$ cat src/rtl/dff_load_arbiter_if.sv
`default_nettype none
// ============================================================================
//  Module   : dff_load_arbiter_if
//  Purpose  : Bundles the requester handshake and the shared-register bus
//             seen by dff_load_arbiter.
//  Revision : 1.0  initial release
// ============================================================================
interface dff_load_arbiter_if #(
    parameter int NREQ  = 4,
    parameter int WIDTH = 4
);
    logic [NREQ-1:0]       req;
    logic [NREQ*WIDTH-1:0] req_data;
    logic [WIDTH-1:0]      q_in;
    logic                  load;
    logic [WIDTH-1:0]      d;
    logic [NREQ-1:0]       gnt;
    logic [NREQ-1:0]       done;
    logic [NREQ-1:0]       err;

    // Arbiter side: consumes requests and readback, drives grant/response/register.
    modport slave (
        input  req, req_data, q_in,
        output load, d, gnt, done, err
    );

    // Environment side: requesters plus the register readback.
    modport master (
        output req, req_data, q_in,
        input  load, d, gnt, done, err
    );
endinterface
`default_nettype wire

$ cat src/rtl/dff_load_arbiter.sv
`default_nettype none
// ============================================================================
//  Module   : dff_load_arbiter
//  Purpose  : Round-robin sharing of a WIDTH-bit load register among NREQ
//             requesters, with readback verification, bounded retries and a
//             one-cycle done/err pulse back to the granted requester.
//  Revision : 1.0  initial release
// ============================================================================
module dff_load_arbiter #(
    parameter int NREQ    = 4,
    parameter int WIDTH   = 4,
    parameter int RETRIES = 1
) (
    input  wire logic            clk,
    input  wire logic            reset,
    dff_load_arbiter_if.slave    bus
);

    localparam int IW = (NREQ > 1) ? $clog2(NREQ) : 1;
    localparam int RW = 2;

    typedef enum logic [1:0] {
        c_idle  = 2'd0,
        c_write = 2'd1,
        c_check = 2'd2,
        c_resp  = 2'd3
    } state_t;

    state_t            r_state, w_state_nxt;
    logic [IW-1:0]     r_ptr, w_ptr_nxt;
    logic [IW-1:0]     r_idx, w_idx_nxt;
    logic [WIDTH-1:0]  r_wdata, w_wdata_nxt;
    logic [RW-1:0]     r_retry, w_retry_nxt;
    logic [NREQ-1:0]   r_gnt, w_gnt_nxt;
    logic              r_load, w_load_nxt;
    logic [WIDTH-1:0]  r_d, w_d_nxt;
    logic [NREQ-1:0]   r_done, w_done_nxt;
    logic [NREQ-1:0]   r_err, w_err_nxt;

    logic              w_any;
    logic [IW-1:0]     w_win;
    logic [WIDTH-1:0]  w_win_data;
    logic [NREQ-1:0]   w_win_oh;
    int                w_pos;

    // Round-robin search: first set request at or above ptr, wrapping round.
    always_comb begin
        w_any = 1'b0;
        w_win = '0;
        w_pos = 0;
        for (int k = 0; k < NREQ; k++) begin
            w_pos = int'(r_ptr) + k;
            if (w_pos >= NREQ) begin
                w_pos = w_pos - NREQ;
            end
            if (!w_any && bus.req[w_pos]) begin
                w_any = 1'b1;
                w_win = IW'(w_pos);
            end
        end
    end

    assign w_win_data = bus.req_data[int'(w_win)*WIDTH +: WIDTH];
    assign w_win_oh   = {{(NREQ-1){1'b0}}, 1'b1} << w_win;

    // Next-state and next-output decode; every output is registered below.
    always_comb begin
        w_state_nxt = r_state;
        w_ptr_nxt   = r_ptr;
        w_idx_nxt   = r_idx;
        w_wdata_nxt = r_wdata;
        w_retry_nxt = r_retry;
        w_gnt_nxt   = r_gnt;
        w_load_nxt  = 1'b0;
        w_d_nxt     = r_d;
        w_done_nxt  = '0;
        w_err_nxt   = '0;
        case (r_state)
            c_idle: begin
                w_gnt_nxt = '0;
                w_d_nxt   = '0;
                if (w_any) begin
                    w_state_nxt = c_write;
                    w_idx_nxt   = w_win;
                    w_wdata_nxt = w_win_data;
                    w_retry_nxt = RW'(RETRIES);
                    w_load_nxt  = 1'b1;
                    w_d_nxt     = w_win_data;
                    w_gnt_nxt   = w_win_oh;
                end
            end
            c_write: begin
                w_state_nxt = c_check;
                w_d_nxt     = r_wdata;
            end
            c_check: begin
                // Grant is one-hot on the winner, so it doubles as the response mask.
                if (bus.q_in == r_wdata) begin
                    w_state_nxt = c_resp;
                    w_done_nxt  = r_gnt;
                end else if (r_retry != '0) begin
                    w_state_nxt = c_write;
                    w_retry_nxt = r_retry - RW'(1);
                    w_load_nxt  = 1'b1;
                end else begin
                    w_state_nxt = c_resp;
                    w_err_nxt   = r_gnt;
                end
            end
            c_resp: begin
                w_state_nxt = c_idle;
                w_gnt_nxt   = '0;
                w_d_nxt     = '0;
                w_ptr_nxt   = (r_idx == IW'(NREQ-1)) ? '0 : r_idx + IW'(1);
            end
            default: begin
                w_state_nxt = c_idle;
                w_gnt_nxt   = '0;
                w_d_nxt     = '0;
            end
        endcase
    end

    // State and output registers; reset discards any transaction in flight.
    always_ff @(posedge clk or negedge reset) begin
        if (!reset) begin
            r_state <= c_idle;
            r_ptr   <= '0;
            r_idx   <= '0;
            r_wdata <= '0;
            r_retry <= '0;
            r_gnt   <= '0;
            r_load  <= 1'b0;
            r_d     <= '0;
            r_done  <= '0;
            r_err   <= '0;
        end else begin
            r_state <= w_state_nxt;
            r_ptr   <= w_ptr_nxt;
            r_idx   <= w_idx_nxt;
            r_wdata <= w_wdata_nxt;
            r_retry <= w_retry_nxt;
            r_gnt   <= w_gnt_nxt;
            r_load  <= w_load_nxt;
            r_d     <= w_d_nxt;
            r_done  <= w_done_nxt;
            r_err   <= w_err_nxt;
        end
    end

    assign bus.gnt  = r_gnt;
    assign bus.load = r_load;
    assign bus.d    = r_d;
    assign bus.done = r_done;
    assign bus.err  = r_err;

endmodule
`default_nettype wire

$ cat src/flat_wrapper.sv
// flat-port wrapper written by rule: the top's interface ports become plain ports
module dff_load_arbiter_flat 
#(
    parameter int NREQ    = 4,
    parameter int WIDTH   = 4,
    parameter int RETRIES = 1
)
  (clk, reset, bus_req, bus_req_data, bus_q_in, bus_load, bus_d, bus_gnt, bus_done, bus_err);
  dff_load_arbiter_if #(.NREQ(NREQ), .WIDTH(WIDTH)) bus_i ();
  input  wire logic clk;
  input  wire logic reset;
  input wire logic [$bits(bus_i.req)-1:0] bus_req;
  input wire logic [$bits(bus_i.req_data)-1:0] bus_req_data;
  input wire logic [$bits(bus_i.q_in)-1:0] bus_q_in;
  output wire logic [$bits(bus_i.load)-1:0] bus_load;
  output wire logic [$bits(bus_i.d)-1:0] bus_d;
  output wire logic [$bits(bus_i.gnt)-1:0] bus_gnt;
  output wire logic [$bits(bus_i.done)-1:0] bus_done;
  output wire logic [$bits(bus_i.err)-1:0] bus_err;
  assign bus_i.req = bus_req;
  assign bus_i.req_data = bus_req_data;
  assign bus_i.q_in = bus_q_in;
  assign bus_load = bus_i.load;
  assign bus_d = bus_i.d;
  assign bus_gnt = bus_i.gnt;
  assign bus_done = bus_i.done;
  assign bus_err = bus_i.err;
  dff_load_arbiter #(.NREQ(NREQ), .WIDTH(WIDTH), .RETRIES(RETRIES)) u_core (.clk(clk), .reset(reset), .bus(bus_i));
endmodule
$ cat config.mk
export PLATFORM = ihp-sg13g2
export DESIGN_NAME = dff_load_arbiter_flat
export DESIGN_NICKNAME = d
export VERILOG_FILES = /design/src/rtl/dff_load_arbiter_if.sv /design/src/rtl/dff_load_arbiter.sv /design/src/flat_wrapper.sv
export SDC_FILE = /design/constraint.sdc
export NUM_CORES = 1
export LEC_CHECK = 0
export ABC_AREA = 1
export BUFFER_PORTS_ARGS = -buffer_cell sg13g2_buf_2
export CORE_UTILIZATION = 58
export CTS_CLUSTER_SIZE = 7
export DETAILED_ROUTE_END_ITERATION = 12
export PLACE_DENSITY_LB_ADDON = 0.12
export SETUP_SLACK_MARGIN = 0.3
export SLEW_MARGIN = 20
export SYNTH_ARGS = -nofsm -noshare
export SYNTH_HDL_FRONTEND = slang
export SYNTH_SLANG_ARGS = --single-unit
$ cat constraint.sdc
create_clock -name clk -period 3 [get_ports clk]
set_input_delay 0.6 -clock clk [delete_from_list [all_inputs] [get_ports clk]]
set_output_delay 0.6 -clock clk [all_outputs]
set_load 0.05 [all_outputs]
### After elaboration in Yosys (flattened, before gate mapping)

Cells that the tools add are included.

* input port bits: 26
* output and inout port bits: 17
* logic and storage cells: 95
* register bits: 29

* reductions and logical operators: 13
* order comparisons: 8
* shift-type cells: 2
* multiplexer cells: 45
* equality and inequality tests: 8
* add/sub/neg operators: 9

Operators with widths (number)
* $lt A32 B4 Y1 const B: 4
* $mux W32: 4
* $ge A32 B4 Y1 const B: 3
* $sub A32 B4 Y32 const B: 3
* $mux W4: 7
* $mux W2: 10
* $shiftx A16 B5 Y4: 1
* $mux W1: 15
* $pmux W4 S3: 1
* $bmux W1 S2: 4
* $pmux W2 S4: 1
* $pmux W4 S2: 1
* $add A2 B2 Y3 const B: 2
* $eq A2 B2 Y1 const B: 3
* $reduce_bool A2 Y1: 3
* $eq A4 B4 Y1: 1
* $ne A2 B1 Y1 const B: 2
* $pmux W2 S2: 1
* $reduce_and A4 Y1: 1
* $shl A1 B2 Y4 const A: 1
* $sub A2 B3 Y4 const B: 1
* $add A2 B1 Y3 const B: 1
* $ge A2 B3 Y1 const B: 1
* $logic_and A1 B1 Y1: 3
* 9 further kinds: 11

### Depth between registers and ports, before layout

Gate-level depths: netlist of the first run.

* depth in word-level cells: 18
* gate-level depth with buffers: 16
* depth with buffers taken out: 16

### Worst setup path after synthesis of the first run

OpenSTA, ideal clock, no wires.

* path type: input -> register
* start: input port bus_req[3]
* end: register u_core.r_d[0], in the netlist u_core.bus.d[0]
* path buffers: 1
* required time: 2881 ps
* library setup time: 119 ps
* slack: 1459 ps
* stages: 13
* arrival: 1421 ps
* cells stage by stage: nand2_1 > nand2_1 > nand2_1 > inv_1 > o21ai_1 > nand3_1 > buf_8 > nand3_1 > nand2_1 > nor2_2 > nor2_1 > nor2b_1 > nor2_1

* word-level cells in the longest chain between the ends: 16
* elaborated cells between the ends (all ways): 29
* classes of those cells: 1 x shift; 22 x mux; 6 x reduce/logical

Ends and longest elaborated chain
* from (decl): line flat_wrapper.sv:12 `input wire logic [$bits(bus_i.req)-1:0] bus_req;`
* $bmux W1 S2: line dff_load_arbiter.sv:56 `if (!w_any && bus.req[w_pos]) begin`
* $mux W1 (implied by the code) (2 in series): line dff_load_arbiter.sv:56
* $mux W1: line dff_load_arbiter.sv:56
* $logic_not A1 Y1: line dff_load_arbiter.sv:56
* $logic_and A1 B1 Y1: line dff_load_arbiter.sv:56
* $mux W1: line dff_load_arbiter.sv:56
* $logic_not A1 Y1: line dff_load_arbiter.sv:56
* $logic_and A1 B1 Y1: line dff_load_arbiter.sv:56
* $mux W1: line dff_load_arbiter.sv:56
* $logic_not A1 Y1: line dff_load_arbiter.sv:56
* $logic_and A1 B1 Y1: line dff_load_arbiter.sv:56
* $mux W2: line dff_load_arbiter.sv:56
* $shiftx A16 B5 Y4: line dff_load_arbiter.sv:63 `assign w_win_data = bus.req_data[int'(w_win)*WIDTH +: WIDTH];`
* $mux W4 (*): line dff_load_arbiter.sv:82 `if (w_any) begin`
* $pmux W4 S3 (*): line dff_load_arbiter.sv:78 `case (r_state)`
* to (signal assigned): line dff_load_arbiter.sv:145 `r_d <= w_d_nxt;`
* to (decl): line dff_load_arbiter.sv:36 `logic [WIDTH-1:0] r_d, w_d_nxt;`

Every way passes the cells marked *; elsewhere a longest branch is shown, timed or not. The select of a mux whose other input is x is not followed.
A chain may end at the register's enable or synchronous reset.

### Worst setup path after layout of the first run

* start: register u_core.r_ptr[0]
* end: register u_core.r_d[0], in the netlist u_core.bus.d[0]

* word-level cells in the longest chain between the ends: 18
* elaborated cells between the ends (all ways): 44
* classes of those cells: 7 x add/sub; 4 x order compare; 1 x shift; 26 x mux; 6 x reduce/logical

Ends and longest elaborated chain
* from (decl): line dff_load_arbiter.sv:30 `logic [IW-1:0] r_ptr, w_ptr_nxt;`
* from (signal assigned): line dff_load_arbiter.sv:139 `r_ptr <= w_ptr_nxt;`
* parallel branches: the longest is 16 deep, another holds $sub A32 B4 Y32
* $mux W4 (*): line dff_load_arbiter.sv:82
* $pmux W4 S3 (*): line dff_load_arbiter.sv:78

Every way passes the cells marked *. The select of a mux whose other input is x is not followed.

==> impl_results.md, run 1 <==
* Synth top area cells: dfrbpq_1 (48%), nand2_1 (13%), nor2_1 (8.4%)
* Ratio of cells with drive above 1 in the final layout at about a fifth
* Final instance area at 3458 um^2
* Antenna violation net count after detailed routing at 0
* Outcome: complete, no violations
* Die area at around 11000 um^2
* Post-Syn Nets at approximately 240
* Core footprint at approximately 4800 um^2
* Reg-to-Reg Start: u_core.r_ptr[0]
* Top_reg_cell synth: dfrbpq_1
* Most frequent cell after synthesis: nand2_1
* Cell family with most CP delay: simple AND/OR/NAND/NOR gates
* Vias post-DR at around 1500
* Worst R2R End: u_core.bus.d[0]
* Worst min path class: reg -> reg
* Via density at roughly 5.6
* Worst relative slew slack at 85.90%
* Largest net degree at the start of global routing at 9
* Tap Count at 0
* Fin crit share at between 60% and 70%
* Diode count at 0
* Final HPWL from detailed placement at about 4.3 mm
* Yosys warning count at 1
* Worst Hold Endpoint: u_core.r_retry[1]
* TritonCTS clock tree: done
* CTS clk-pin slew, worst paths at around 40 ps
* IO Port Bufs at between 40 and 50
* Clock Latency Late Sink at approximately 210 ps
* Library cells used by synthesis at 20
* Horiz. Die Dim at approximately 110 um
* CTS sink count at 29
* Routed WL at around 5.4 mm
* Netlist Area Pre-Place at 2945 um^2
* Synth top cells by count: nand2_1 (51), nor2_1 (34), dfrbpq_1 (29)
* Global-route wire length before repair at 8.884 mm
* Post-DP Area at 3311 um^2
* Share of the synthesized area in the top cell type at about 48%
* CTS root buffer: buf_4
* Area occupied by multi-input gates at approximately 1300 um^2
* Max-fanout violation count at 0
* Final hold vios at 0
* Setup Buffers After CTS at 0
* Fin crit period at 1868 ps
* Worst-path cell chain: buf_1, buf_1, xnor2_1, nor2_1, nor2_1, nand2_1, nand3_1, nand2_1, buf_1, nor2_1, nand2_1, nand2_1, nor2_2, nor2_1, nor2b_1, nor2_1
* Worst-case clock buffer depth at 2
* Storage cell area at 1421 um^2
* Die Span Y at around 110 um
* Gpl congestion at approximately 0.5
* # resized after CTS at 0
* Row count at 18
* Num CTS Buffers at 9
* CP Class: reg -> reg
* Worst r2r path cells at 16
* Max-cap violations at 0
* # hold bufs at CTS at 0
* XOR/XNOR Fraction of Synth Area at under 10%
* Fmax at about 540 MHz
* Worst-margin pin slew at around 350 ps
* CP required at 3090 ps
* CP Capture Type: register
* Static Leak at slightly above 100 nW
* Ports at 43
* Max-slew violations at 0
* PwrDens at approximately 520 nW/um^2
* Setup Skew at just over 4 ps
* Initial antenna violation count at 0
* Synth area leader: dfrbpq_1
* Setup slack, reg-to-reg at roughly 1100 ps
* Setup_tns at 0 ps
* Syn avg cell area at between 10 and 15 um^2
* CP max-delay cell: dfrbpq_1
* Residual DRC at 0
* Worst path bufs/invs at 3
* Seq cells post-synth at 29
* RSZ-0062 raised after global routing: false
* Sequential cell area fraction in the yosys report at approximately half
* # fillers at about 250
* Htree depth at 3
* Tot GR Track Use at ~7.2%
* Starting Density at between 60% and 70%
* Cells after Synth at approximately 210
* Initial drt markers at 56
* Hold Crit Start: u_core.r_retry[1]
* Vias in the first global route at ~1600
* Setup crit start kind: register
* CP most frequent cell: nor2_1
* Main combinational cell family by area after synthesis: simple AND/OR/NAND/NOR gates
* GRT overflow at 0
* Worst hold stages at 1
* Area growth from synthesis to layout at 17.44%
* CP Max Fanout at 8
* Post-synthesis compound-gate area fraction at between 5 and 6%
* Simple-Gate Fraction of Synth Area at between 30% and 40%
* First-pass detailed-route iteration total at 4
* Multiplexer share of the synthesized area at 0%
* DR WL/cell at roughly 20 um
* Final setup fails at 0
* Maximum VDD drop at about 5300 uV
* Data arrival time of the critical path at between 1500 and 2000 ps
* Max incr delay on CP at roughly 190 ps
* Final nets at 295
layer usage:
layer	wire (um)	global-route usage (%)	vias to the layer above
Metal2	2608	17.65	653
Metal3	2543	11.80	39
Metal5	0	0	-
Metal4	232	0.1744	0
Metal1	-	-	810
worst max-delay path by stage:
stage                          from         endpoint  slack, ps  depth (start not counted)
finish              u_core.r_ptr[0]  u_core.bus.d[0]       1130                         16
CTS                 u_core.r_ptr[0]  u_core.bus.d[0]       1140                         16
detailed placement       bus_req[1]  u_core.bus.d[0]       1030                         17
floorplan                bus_req[3]  u_core.bus.d[0]       1460                         13
global route        u_core.r_ptr[0]  u_core.bus.d[0]        940                         16
global placement         bus_req[1]  u_core.bus.d[0]       1070                         17
state kept, by name, summed over array words and instances, names as in the netlist:
signal and flops:
u_core.r_retry 2, u_core.bus.d 4, u_core.r_state 2, u_core.bus.err 4
u_core.r_wdata 4, u_core.bus.gnt 4, u_core.r_idx 2, u_core.bus.load 1
u_core.r_ptr 2, u_core.bus.done 4
stage by stage:
step / power, mW / utilization (%) / setup slack [ps] / hold WS, ps / instances
floorplan: 1.451 / - / 1459 / 257.6 / 211
global placement: 1.576 / 68.97 / 1066 / 270.1 / 258
detailed placement: 1.590 / 68.97 / 1029 / 271.0 / 258
CTS: 1.794 / 72.03 / 1139 / 282.5 / 270
global route: 1.932 / 72.03 / 944.9 / 291.3 / 270
finish: 1.786 / 72.03 / 1132 / 278.2 / 270
power by group:
| part | internal (mW) | switching [mW] |
|---|---|---|
| logic | 0.286 | 0.537 |
| registers | 0.708 | 0.0569 |
| clock network | 0.112 | 0.0862 |
cells in the final DEF, fill, tap and decap left out, types with 8 or more instances in the layout:
master    count
buf_1         9
buf_2        42
nor2_1       34
inv_1        23
nand3_1      23
a21oi_1      12
nand2_1      51
buf_4         9
dfrbpq_1     29
nor2b_1       8
layout make-up:
class / instances / area share, %
Clock inverter: 3 / 0.4722
Inverter: 21 / 3.358
Timing Repair Buffer: 51 / 12.91
Multi-Input combinational cell: 157 / 38.40
Clock buffer: 9 / 3.778
Sequential cell: 29 / 41.08
kinds of logic (layout without fill, tap and decap cells):
group | after synthesis | in the layout
buffers and inverters | 25 | 84
DFF | 29 | 29
and+or+nand+nor | 131 | 131
xor gates and xnor gates | 7 | 7
AOI/OAI and AO/OA | 19 | 19
Note: power is estimated with default switching activity, not from simulation.
==> run 2: changes to the inputs <==
- ABC_AREA: 1 -> 0
- CORE_UTILIZATION: 58 -> 47
- clock period: 3 -> 1.7 ns (I/O delays scaled with it)
==> run 2 against run 1 <==
- worst setup slack lost 640 ps
- routed wire length shrank 13%
- sequential share of layout area grew 5.4 points
- utilization shrank 10 points
- critical endpoint is now u_core.bus.d[1]
- highest routed layer unchanged
- critical path depth shrank 9
- largest cell class unchanged
- critical path type is now in -> reg
- cell area shrank 12%
==> impl_results.md, run 2 <==
* Final nets at 216 (-27%)
* Final hold vios at 0 (unchanged)
* Worst r2r path cells at 6 (-10)
* Final hold slack at 300.4 ps (+22.18 ps)
* Horiz. Die Dim at 108.0 um (+1.6%)
* Initial drt markers at 87 (+55%)
* Storage cell area at 1421 um^2 (unchanged)
* Row count at 18 (unchanged)
* Metal2 usage at 16.48% (-1.2 points)
* Vias post-DR at 1081 (-28%)
* First-pass detailed-route iteration total at 4 (unchanged)
* CP endpoint: u_core.bus.d[1]
* Setup crit start kind: input pin
* Die area at 11660 um^2 (+3.3%)
* Clock Latency Late Sink at 210 ps (about the same)
* Tot GR Track Use at 6.245% (-0.99 points)
* Setup slack, reg-to-reg at 500 ps (-630 ps)
* Worst min path class: reg -> reg
* Diode count at 0 (unchanged)
* Final Power at 2.479 mW (+39%)
* Sequential cell area fraction in the yosys report at 56.75% (+8.5 points)
* Syn avg cell area at 18.97 um^2 (+36%)
* Netlist Area Pre-Place at 2504 um^2 (-15%)
* DR WL/cell at 24.42 um (+22%)
* Largest net degree at the start of global routing at 9 (unchanged)
* Metal3 layer usage reported by global route at 9.370% (-2.4 points)
* CTS root buffer: buf_4
* Most frequent cells in the layout: buf_2 (43), dfrbpq_1 (29), nand2_1 (17)
* Outcome: complete, no violations
* Maximum VDD drop at 14580 uV (+180%)
* Antenna violation net count after detailed routing at 0 (unchanged)
* Most common cell after layout, fill and taps aside: buf_2
* Final setup fails at 0 (unchanged)
* CP Max Fanout at 7 (-1)
* Via density at 5.660 (+1.7%)
* Max-cap violations at 0 (unchanged)
* CP required at 1800 ps (-1290 ps)
* Seq cells post-synth at 29 (unchanged)
* Worst slack, placed at 273.5 ps (-755.8 ps)
* Library cells used by synthesis at 23 (+15%)
* Core footprint at 4932 um^2 (+2.7%)
* Global-route wire length before repair at 7.452 mm (-16%)
* # fillers at 259 (+5.7%)
* RSZ-0062 raised after global routing: false
* Cells after Synth at 132 (-37%)
* Most frequent cell after synthesis: dfrbpq_1
* Htree depth at 3 (unchanged)
* Worst-case clock buffer depth at 2 (unchanged)
* Synth top cells by count: dfrbpq_1 (29), nand2_1 (17), o21ai_1 (11)
* Residual DRC at 0 (unchanged)
* Tap Count at 0 (unchanged)
* Area growth from synthesis to layout at 21.96%
* Setup WS post-layout at 491.8 ps (-640.1 ps)
* Final HPWL from detailed placement at 3.727 mm (-14%)
* Setup Buffers After CTS at 0 (unchanged)
* Reg-to-Reg Start: u_core.r_ptr[1]
* Fmax at ~830 MHz
* Routed WL at 4.664 mm (-13%)
* IO Port Bufs at 42 (unchanged)
* Gpl congestion at 0.5748 (+13%)
* Area occupied by multi-input gates at 974.3 um^2 (-27%)
* Ports at 43 (unchanged)
* CP Capture Type: register
* CTS sink count at 29 (unchanged)
* Die Span Y at 108.0 um (+1.6%)
* Data arrival time of the critical path at 1300 ps (-650 ps)
* # resized after CTS at 0 (unchanged)
* TritonCTS clock tree: done
* Yosys warning count at 1 (unchanged)
* # hold bufs at CTS at 0 (unchanged)
* Max-fanout violation count at 0 (unchanged)
* Num CTS Buffers at 9 (unchanged)
* Setup Skew at 4.684 ps (+0.5714 ps)
* Initial antenna violation count at 0 (unchanged)
* Post-Syn Nets at 158 (-33%)
* Synth area leader: dfrbpq_1
* Vias in the first global route at 1171 (-25%)
* Worst relative slew slack at 86.15% (+0.25 points)
* Fin crit share at approximately 71%
* Synth top area cells: dfrbpq_1 (57%), mux4_1 (6.1%), nand2_1 (4.9%)
* Fin crit period at roughly 1200 ps
* Worst R2R End: u_core.bus.d[3]
* Setup_tns at 0 ps (unchanged)
* Top_reg_cell synth: dfrbpq_1
* Worst-margin pin slew at 347.3 ps (-6.149 ps)
* CP startpoint: bus_req[2]
* Max-slew violations at 0 (unchanged)
* CP Class: in -> reg
* Ratio of cells with drive above 1 in the final layout at 29.32% (+8.2 points)
* Metal4 Usage GRT at 0% (-0.17 points)
* PwrDens at 811.7 nW/um^2 (+57%)
* Static Leak at 135.3 nW (+34%)
* CTS clk-pin slew, worst paths at 40 ps (about the same)
* GR peak layer: Metal2
* Share of the synthesized area in the top cell type at 56.75% (+8.5 points)
* Hold Crit Start: u_core.r_ptr[0]
* GRT overflow at 0 (unchanged)
* Starting Density at 50.77% (-11 points)
==> run 2: cell types whose count changed after synthesis, moves of 6 or more <==
cell,previous run,this run
nor2_1,34,7
inv_1,20,9
and2_1,0,10
nand3_1,23,0
a22oi_1,0,8
a21oi_1,12,6
nand2_1,51,17
==> run 2: kinds of logic (layout without fill, tap and decap cells) <==
family | Yosys count | in the layout | share of synthesized area (%)
AND/OR/NAND/NOR | 48 | 48 | 16.16
XOR/XNOR | 5 | 5 | 2.899
flip-flops | 29 | 29 | 56.75
buffers and inverters | 15 | 74 | 4.348
multiplexers | 8 | 8 | 9.059
AO/OA/AOI/OAI | 27 | 27 | 10.79
==> run 2: cell type report <==
cell class | count | share of cell area, %
Multi-Input combinational cell | 88 | 31.91
Clock buffer | 9 | 4.278
Timing Repair Buffer | 53 | 15.15
Sequential cell | 29 | 46.52
Inverter | 9 | 1.604
Clock inverter | 3 | 0.5348
==> run 2: worst min-delay path by stage <==
stage | cells past startpoint | slack (ps) | endpoint
floorplan | 2 | 270 | u_core.r_retry[1]
global placement | 2 | 280 | u_core.r_retry[1]
detailed placement | 2 | 290 | u_core.r_retry[1]
CTS | 2 | 300 | u_core.r_retry[1]
global route | 2 | 310 | u_core.r_retry[1]
finish | 2 | 300 | u_core.r_ptr[0]
==> run 2: through the flow <==
step | instances | instance area [um^2] | utilization, %
CTS | 191 | 3054 | 61.92
global route | 191 | 3054 | 61.92
finish | 191 | 3054 | 61.92
detailed placement | 179 | 2907 | 58.94
floorplan | 132 | 2504 | -
global placement | 179 | 2907 | 58.94
==> run 2: critical path: stages <==
cell      delay, ps
buf_2            70
nor2b_1         120
a221oi_1        120
nor2_2          240
mux4_1          300
nand2_1          60
nand2_1          50
==> run 2: metal layers <==
metal   routed length [um]  share of wire (%)
Metal3                2094                 45
Metal4                  70                1.5
Metal5                   0                  0
Metal2                2499                 54
==> run 2: where the power goes <==
| group | switching [mW] | internal [mW] | total, mW |
|---|---|---|---|
| clock | 0.159 | 0.198 | 0.357 |
| combinational | 0.465 | 0.342 | 0.808 |
| sequential | 0.0966 | 1.22 | 1.31 |
==> run 3: changes to the inputs <==
- ABC_AREA: 0 -> 1
- CORE_UTILIZATION: 47 -> 49
- clock period: 1.7 -> 1 ns (I/O delays scaled with it)
==> run 3 against run 2 <==
- the run now ends with negative setup slack unresolved
- critical path depth grew 7
- hold slack got worse by 74 ps
- critical path type is now reg -> reg
- largest cell class is now multi-input combinational cells
- cell area grew 47%
==> impl_results.md, run 3 (synthesis gave the netlist of run 1 again) <==
* DR WL/cell at 19.43 um (-20%)
* IO Port Bufs at 42 (unchanged)
* Final instance area at 4483 um^2 (+47%)
* Antenna violation net count after detailed routing at 0 (unchanged)
* Worst min path class: in -> async
* Cell family with most CP delay: simple AND/OR/NAND/NOR gates
* Diode count at 0 (unchanged)
* Ports at 43 (unchanged)
* Die area at 12660 um^2 (+8.6%)
* Most common cell after layout, fill and taps aside: buf_1
* # fillers at 250 (-3.5%)
* Final cell count without fillers at 331 (+73%)
* CTS root buffer: buf_4
* Setup WS post-layout at -423.0 ps (-914.9 ps)
* CP max-delay cell: dfrbpq_2
* Most frequent cells in the layout: buf_1 (53), nand2_1 (37), buf_2 (36)
* Static Leak at 123.4 nW (-8.8%)
* Max-cap violations at 0 (unchanged)
* Outcome: complete, but fails checks
* Horiz. Die Dim at 112.5 um (+4.2%)
* Fin crit period at between 1000 and 1500 ps
* CP Max Fanout at 8 (+1)
* Worst-case clock buffer depth at 2 (unchanged)
* Ratio of cells with drive above 1 in the final layout at 41.39% (+12 points)
* Maximum VDD drop at 23760 uV (+63%)
* PwrDens at 1550 nW/um^2 (+91%)
* Final hold slack at 226.8 ps (-73.60 ps)
* Row count at 20 (+2)
* Vias in the first global route at 1689 (+44%)
* Final nets at 352 (+63%)
* Largest net degree at the start of global routing at 9 (unchanged)
* Num CTS Buffers at 9 (unchanged)
* Initial antenna violation count at 0 (unchanged)
* Cells after DPL at 289 (+61%)
* Worst-path cell chain: buf_2, nand2_2, nand2_2, buf_1, nor2_2, nand3_1, nand3_1, buf_2, nand3_1, nand2_1, nor2_2, nor2_2, nor2b_1, nor2_1
* CP Class: reg -> reg
* Gpl congestion at 0.5422 (-5.7%)
* Worst relative slew slack at 91.05% (+4.9 points)
* Max-fanout violation count at 0 (unchanged)
* Area growth from synthesis to layout at 52.25%
* Tot GR Track Use at 7.292% (+1.0 points)
* Vias post-DR at 1697 (+57%)
* Initial drt markers at 142 (+63%)
* CTS sink count at 29 (unchanged)
* CTS clk-pin slew, worst paths at 40 ps (about the same)
* Failing checks: negative setup slack
* Post-DP Area at 3643 um^2 (+25%)
* Setup crit start kind: register
* First-pass detailed-route iteration total at 4 (unchanged)
* Setup Skew at 7.460 ps (+2.776 ps)
* Max-slew violations at 0 (unchanged)
* Via density at 5.127 (-9.4%)
* Utilization of the core after routing at 77.22% (+15 points)
* Worst path bufs/invs at 3 (+2)
* Clock Latency Late Sink at 210 ps (about the same)
* Data arrival time of the critical path at 1510 ps (+210 ps)
* Final hold vios at 0 (unchanged)
* # hold bufs at CTS at 0 (unchanged)
* Fmax at 702.7 MHz
* Final HPWL from detailed placement at 4.586 mm (+23%)
* Worst slack, placed at -406.5 ps (-680.0 ps)
* Max incr delay on CP at 240 ps (-60 ps)
* Worst-margin pin slew at 224.5 ps (-122.8 ps)
* RSZ-0062 raised after global routing: true
* Fin crit share at 142.3%
* Final setup fails at 18 (+18)
* Starting Density at 50.72% (-0.054 points)
* Die Span Y at 112.5 um (+4.2%)
* CP Capture Type: register
* Tap Count at 0 (unchanged)
* Core footprint at 5806 um^2 (+18%)
* Residual DRC at 0 (unchanged)
* Routed WL at 6.431 mm (+38%)
* GRT overflow at 0 (unchanged)
* Htree depth at 3 (unchanged)
* Final Power at 6.949 mW (+180%)
* Setup_tns at -5681 ps (-5681 ps)
* CP required at 1090 ps (-710 ps)
* Global-route wire length before repair at 10.13 mm (+36%)
* TritonCTS clock tree: done
==> run 3: changes by cell type in the layout (fill, tap and decap cells not counted), sizes merged, moves of 5 or more <==
cell   change
nor2      +29
a22oi      -8
buf       +59
nor2b      +6
xnor2      +5
a21oi      +6
nand3     +23
nand2     +34
inv       +12
and2      -10
o21ai      -5
==> run 3: where the power goes <==
part	internal (mW)	switching, mW	total (mW)
clock	0.382	0.287	0.669
sequential	2.17	0.225	2.40
combinational	1.82	2.07	3.88
==> run 3: final cells by class <==
cell class                      instances  area, um^2  area share, %
Multi-Input combinational cell        157        1493          33.31
Inverter                               21       134.3          2.995
Sequential cell                        29        1455          32.46
Timing Repair Buffer                  108        1225          27.32
Clock buffer                           13       159.7          3.561
Clock inverter                          3       16.33         0.3642
==> run 3: repair_timing <==
item,CTS,global route
endpoints found under the setup margin,44,45
setup buffers,13,13
pin swaps,22,28
gates resized for setup,67,26
==> run 3: path summary, 6_finish.rpt <==
check | cells past startpoint | to | slack (ps) | startpoint
worst min-delay path | 1 | u_core.r_wdata[2] | 230 | reset
worst max register to register | 14 | u_core.bus.d[1] | -420 | u_core.r_ptr[0]
worst min register to register | 1 | u_core.r_retry[1] | 290 | u_core.r_retry[1]
max in group asynchronous | 2 | u_core.bus.gnt[0] | 540 | reset
worst max-delay path | 14 | u_core.bus.d[1] | -420 | u_core.r_ptr[0]
min in group clk | 5 | u_core.r_wdata[3] | 290 | bus_req_data[3]
==> run 3: per-layer routing <==
layer	up-vias	track usage (%)	routed length, um
Metal5	-	0	0
Metal4	0	0	199
Metal3	43	11.36	2777
Metal2	723	18.71	3454
Metal1	931	-	-
